--- config.mk ---
export PLATFORM = ihp-sg13g2
export DESIGN_NAME = pc_sequencer
export DESIGN_NICKNAME = d
export VERILOG_FILES = /design/src/rtl/pc_sequencer.sv
export SDC_FILE = /design/constraint.sdc
export NUM_CORES = 1
export LEC_CHECK = 0
export BUFFER_PORTS_ARGS = -buffer_cell sg13g2_buf_2
export CAP_MARGIN = 25
export CORE_UTILIZATION = 30
export CTS_CLUSTER_SIZE = 4
export DETAILED_ROUTE_END_ITERATION = 7
export PLACE_DENSITY = 0.54
export REMOVE_ABC_BUFFERS = 1
export SYNTH_ARGS = -nofsm -noshare
export SYNTH_HDL_FRONTEND = slang
export SYNTH_SLANG_ARGS = --single-unit
--- constraint.sdc ---
create_clock -name clk_i -period 1.8 [get_ports clk_i]
set_input_delay 0.09 -clock clk_i [delete_from_list [all_inputs] [get_ports clk_i]]
set_output_delay 0.09 -clock clk_i [all_outputs]
set_load 0.02 [all_outputs]
--- src/rtl/pc_sequencer.sv ---
// Fetch-stage program-counter sequencer: sequential/branch/jump/return/trap
// address selection, circular return-address stack, alignment and trap capture.
module pc_sequencer #(
  parameter int unsigned          AddrSize    = 32,
  parameter int unsigned          PcIncr      = 4,
  parameter logic [AddrSize-1:0]  ResetVector = '0,
  parameter logic [AddrSize-1:0]  TrapVector  = AddrSize'(32'h0000_0100),
  parameter int unsigned          RasDepth    = 4
) (
  input  logic                clk_i,
  input  logic                rst_i,
  input  logic                latch_i,
  input  logic [1:0]          sel_i,
  input  logic [AddrSize-1:0] offset_i,
  input  logic [AddrSize-1:0] target_i,
  input  logic                push_i,
  input  logic                pop_i,
  output logic [AddrSize-1:0] pc_o,
  output logic [AddrSize-1:0] next_pc_o,
  output logic [AddrSize-1:0] epc_o,
  output logic [1:0]          cause_o,
  output logic                trap_o,
  output logic                ras_empty_o,
  output logic                ras_full_o
);

  localparam int unsigned PtrW = $clog2(RasDepth);
  localparam int unsigned CntW = $clog2(RasDepth + 1);
  localparam logic [AddrSize-1:0] AlignMask = AddrSize'(PcIncr - 1);
  localparam logic [AddrSize-1:0] IncrVal   = AddrSize'(PcIncr);
  localparam logic [CntW-1:0]     CntMax    = CntW'(RasDepth);

  localparam logic [1:0] SelSeq  = 2'b00;
  localparam logic [1:0] SelRel  = 2'b01;
  localparam logic [1:0] SelJump = 2'b10;
  localparam logic [1:0] SelTrap = 2'b11;

  logic [AddrSize-1:0] pc_q, pc_d, epc_q, epc_d;
  logic [1:0]          cause_q, cause_d;
  logic                trap_q, trap_d;
  logic [PtrW-1:0]     ptr_q, ptr_d;
  logic [CntW-1:0]     cnt_q, cnt_d;
  logic [AddrSize-1:0] ras_q [RasDepth];

  logic [PtrW-1:0]     top_idx;
  logic [AddrSize-1:0] ras_top, pc_inc, cand;
  logic                take_trap, checked;
  logic [1:0]          trap_cause;
  logic                ras_we;
  logic [PtrW-1:0]     ras_widx;

  assign ras_empty_o = (cnt_q == '0);
  assign ras_full_o  = (cnt_q == CntMax);
  assign top_idx     = ptr_q - PtrW'(1);
  assign ras_top     = ras_q[top_idx];
  assign pc_inc      = pc_q + IncrVal;

  // Address source selection, priority order trap > underflow > pop > rel > jump > seq.
  always_comb begin
    take_trap  = 1'b0;
    trap_cause = 2'b00;
    checked    = 1'b0;
    cand       = pc_inc;
    if (sel_i == SelTrap) begin
      take_trap  = 1'b1;
      trap_cause = 2'b11;
    end else if (pop_i && ras_empty_o) begin
      take_trap  = 1'b1;
      trap_cause = 2'b10;
    end else if (pop_i) begin
      cand    = ras_top;
      checked = 1'b1;
    end else if (sel_i == SelRel) begin
      cand    = pc_q + offset_i;
      checked = 1'b1;
    end else if (sel_i == SelJump) begin
      cand    = {target_i[AddrSize-1:1], 1'b0};
      checked = 1'b1;
    end
    if (checked && ((cand & AlignMask) != '0)) begin
      take_trap  = 1'b1;
      trap_cause = 2'b01;
    end
    next_pc_o = take_trap ? TrapVector : cand;
  end

  always_comb begin
    pc_d     = pc_q;
    epc_d    = epc_q;
    cause_d  = cause_q;
    trap_d   = 1'b0;
    ptr_d    = ptr_q;
    cnt_d    = cnt_q;
    ras_we   = 1'b0;
    ras_widx = ptr_q;
    if (latch_i) begin
      pc_d = next_pc_o;
      if (take_trap) begin
        epc_d   = pc_q;
        cause_d = trap_cause;
        trap_d  = 1'b1;
      end else if (push_i && pop_i) begin
        // Co-routine swap: return to top, replace it with our own return address.
        ras_we   = 1'b1;
        ras_widx = top_idx;
      end else if (push_i) begin
        ras_we = 1'b1;
        ptr_d  = ptr_q + PtrW'(1);
        cnt_d  = ras_full_o ? cnt_q : cnt_q + CntW'(1);
      end else if (pop_i) begin
        ptr_d = top_idx;
        cnt_d = cnt_q - CntW'(1);
      end
    end
  end

  always_ff @(posedge clk_i or posedge rst_i) begin
    if (rst_i) begin
      pc_q    <= ResetVector;
      epc_q   <= '0;
      cause_q <= 2'b00;
      trap_q  <= 1'b0;
      ptr_q   <= '0;
      cnt_q   <= '0;
    end else begin
      pc_q    <= pc_d;
      epc_q   <= epc_d;
      cause_q <= cause_d;
      trap_q  <= trap_d;
      ptr_q   <= ptr_d;
      cnt_q   <= cnt_d;
    end
  end

  // Stack contents are don't-care after reset, so no reset on the storage.
  always_ff @(posedge clk_i) begin
    if (ras_we) begin
      ras_q[ras_widx] <= pc_inc;
    end
  end

  assign pc_o    = pc_q;
  assign epc_o   = epc_q;
  assign cause_o = cause_q;
  assign trap_o  = trap_q;

  logic unused_sel_seq;
  assign unused_sel_seq = ^SelSeq;

endmodule
==> impl_metrics.env <==
export IMPL_crit_fanout=4
export IMPL_hpwlAfterDp_mm=51.34
export IMPL_clkTransAtPathRegs_ns=0.04
export IMPL_start_util_pct=30.24
export IMPL_switching_share_pct=31.23
export IMPL_holdWs_ns=0.04714
export IMPL_setup_viol=183
export IMPL_die_area_mm2=0.09532
export IMPL_start_kind="flip-flop"
export IMPL_grt_pass1_wl_mm=96.96
export IMPL_synth_cell_types=39
export IMPL_period_needed_ns=2.547
export IMPL_p_int_w=0.01688
export IMPL_rsz0062_at_grt="yes"
export IMPL_insertedDiodeCount=0
export IMPL_ys_seq_elements=200
export IMPL_area_growth_pct=47.08
export IMPL_use_metal3_pct=14.31
export IMPL_io_buffers=170
export IMPL_yosysSeqAreaShare_pct=43.59
export IMPL_power_switching_w=0.007670
export IMPL_grt_pass1_vias=12820
export IMPL_powerDensity_mw_per_mm2=742.7
export IMPL_status="finished with violations"
export IMPL_hold_buffers=0
export IMPL_power_frac_seq_pct=39.2
export IMPL_clk_insertion_delay_late_ns=0.39
export IMPL_boundaryPins=172
export IMPL_crit_arrival_ns=2.46
export IMPL_drt_iter0_drc=727
export IMPL_reg2reg_setup_slack_ns=-0.72
export IMPL_placement_cell_area_mm2=0.02745
export IMPL_hold_path_class="input pin to flip-flop"
export IMPL_wire_per_inst_um=30.73
export IMPL_nets=2237
export IMPL_total_power_w=0.02456
export IMPL_final_antenna_net_count=0
export IMPL_grt_max_degree=17
export IMPL_cp_required_ns=1.71
export IMPL_fillCellCount=4539
export IMPL_grt_overflow=0
export IMPL_root_buffer="buf_8"
export IMPL_cts_tree="built"
export IMPL_use_metal4_pct=0.1824
export IMPL_p_leak_nw=2826
export IMPL_clock_sinks=200
export IMPL_fin_ws_ns=-0.7467
export IMPL_tightest_slew_ns=0.4433
export IMPL_taps=0
export IMPL_wirelength_mm=66.74
export IMPL_syn_area_mm2=0.02248
export IMPL_die_w_um=308.7
export IMPL_crit_type="flip-flop to output pin"
export IMPL_min_period_over_period_pct=141.5
export IMPL_vias=12603
export IMPL_hold_viol_final=0
export IMPL_clock_skew_ns=0.01091
export IMPL_gp_congestion=0.5106
export IMPL_ys_warn_count=1
export IMPL_max_clock_freq_mhz=392.7
export IMPL_cts_max_level=5
export IMPL_cap_violations=0
export IMPL_final_cell_area_mm2=0.03306
export IMPL_first_pass_iters=5
export IMPL_vdd_drop_max_v=0.01492
export IMPL_syn_instance_count=1402
export IMPL_avgSynthCellArea_um2=16.03
export IMPL_drv_fanout=1
export IMPL_drive_above_1_share_pct=30.16
export IMPL_routed_via_density=5.802
export IMPL_drc_errors=0
export IMPL_top_usage_layer="Metal2"
export IMPL_tns_ns=-37.87
export IMPL_numCtsBuffers=49
export IMPL_drv_slew=0
export IMPL_core_area_mm2=0.07433
export IMPL_grt_antenna_before_repair=0
export IMPL_grt_usage_pct=8.943
export IMPL_chipHeight_um=308.7
export IMPL_p_clk_share_pct=16.8
export IMPL_num_rows=72
export IMPL_slew_limit_headroom_pct=82.32
export IMPL_comb_power_share_pct=44.0
export IMPL_critPathCaptureType="output pin"
export IMPL_violations="max-fanout violations, negative setup slack"
export IMPL_clock_path_buffers=3
export IMPL_grt_util_metal2_pct=22.00
## critical path: stages (launching register included)
cell and delay [ns]:
dfrbpq_2 0.19, xor2_1 0.12, nand4_1 0.16, buf_4 0.12, nor4_2 0.13, buf_1 0.10
a22oi_1 0.05, buf_2 0.11, and4_1 0.09, buf_1 0.08, nor3_2 0.12, a21o_1 0.14
o21ai_1 0.06, xnor2_1 0.11, a221oi_1 0.25, a21oi_2 0.12, buf_2 0.12
## layout by cell type (no fill, tap or decap), types with 26 or more instances in the layout
cell type    n
a21oi_1     57
xnor2_1     53
tiehi      128
buf_2      233
xor2_1      33
nand2_1    110
buf_16      59
buf_1      374
and2_1      26
nor2_1      97
nor2_2     102
mux4_1      32
nand3_1     35
mux2_1      66
a21oi_2     93
dfrbpq_1   191
inv_1       33
o21ai_1    127
buf_8       88
## power groups by stage
stage	Clock, W	Sequential [W]	Combinational, W
final	0.00413	0.00962	0.0108
after detailed placement	0	0.00956	0.00862
after CTS	0.00416	0.00955	0.00973
after global routing	0.00436	0.00979	0.0117
after floorplan	0	0.0101	0.00453
after global placement	0	0.00952	0.00853
## cell type report
type | count | area (um^2) | share of cell area, %
Clock buffer | 49 | 1504 | 4.549
Clock inverter | 8 | 43.55 | 0.1317
Inverter | 26 | 143.3 | 0.4335
Multi-Input combinational cell | 1044 | 12380 | 37.44
Sequential cell | 200 | 9814 | 29.68
Tie cell | 128 | 929.0 | 2.810
Timing Repair Buffer | 717 | 8250 | 24.95
## through the flow
stage	std cells	utilization, %	setup slack [ns]
after floorplan	1398	-	-2.301
after global placement	1980	36.93	-0.5091
after detailed placement	1980	36.93	-0.5530
after CTS	2170	41.39	-0.7056
after global routing	2172	44.48	-0.9985
final	2172	44.48	-0.7467
## cell usage after synthesis (all sizes together)
cell type  number  area [um^2]
xor2           33        479.0
a221oi         11        159.7
a21o           21        268.5
nand2b         17        154.2
and2           32        290.3
nor2          199         1455
nand4          22        239.5
dfrbpq        200         9798
nand3b          3        38.10
nand3          35        317.5
nor2b          15        136.1
nand2         124        899.9
xnor2          53        769.3
nor3           27        266.7
and3           11        139.7
a21oi         150         1372
mux4           32         1219
or3             7        90.72
and4            4        58.06
nor4            9        141.5
or4             4        58.06
mux2           66         1198
inv            26        143.3
buf           131         1207
a22oi          20        217.0
tiehi           1        7.258
o21ai         127         1152
or2            22        205.0
## routing by layer
layer	wire length (um)	vias up
Metal1	-	6437
Metal2	35710	5847
Metal3	28950	315
Metal4	2054	4
Metal5	30	-
## registers in the layout, summed over array words and instances, names as in the netlist
| register | flops |
|---|---|
| epc_o | 32 |
| pc_o | 32 |
| ptr_q | 2 |
| ras_q | 128 |
| cnt_q | 3 |
| trap_o | 1 |
| cause_o | 2 |
## repair_timing
item,4_1_cts,5_1_grt
pin swaps,100,98
setup buffers,152,84
resized for setup,133,300
setup endpoints to repair,204,222
hold endpoints to repair,0,0
## path summary, 6_finish.rpt
| kind | startpoint | to | depth (start not counted) |
|---|---|---|---|
| worst max-delay path | pc_o[12]$_DFFE_PP0P_ | next_pc_o[18] | 16 |
| worst min-delay path | latch_i | pc_o[28]$_DFFE_PP0P_ | 2 |
| worst max register to register | pc_o[21]$_DFFE_PP0P_ | pc_o[24]$_DFFE_PP0P_ | 28 |
| worst min register to register | epc_o[2]$_DFFE_PP0P_ | epc_o[2]$_DFFE_PP0P_ | 2 |
| max in group asynchronous | rst_i | epc_o[10]$_DFFE_PP0P_ | 4 |
| min in group asynchronous | rst_i | epc_o[20]$_DFFE_PP0P_ | 3 |
## cell families after synthesis
group | synth area share, %
buffers and inverters | 6.005
flip-flops | 43.59
multiplexers | 10.75
AND/OR/NAND/NOR | 19.98
XOR/XNOR | 5.553
AO/OA/AOI/OAI | 14.10
other | 0.03229
(Power assumes the default switching activity.)
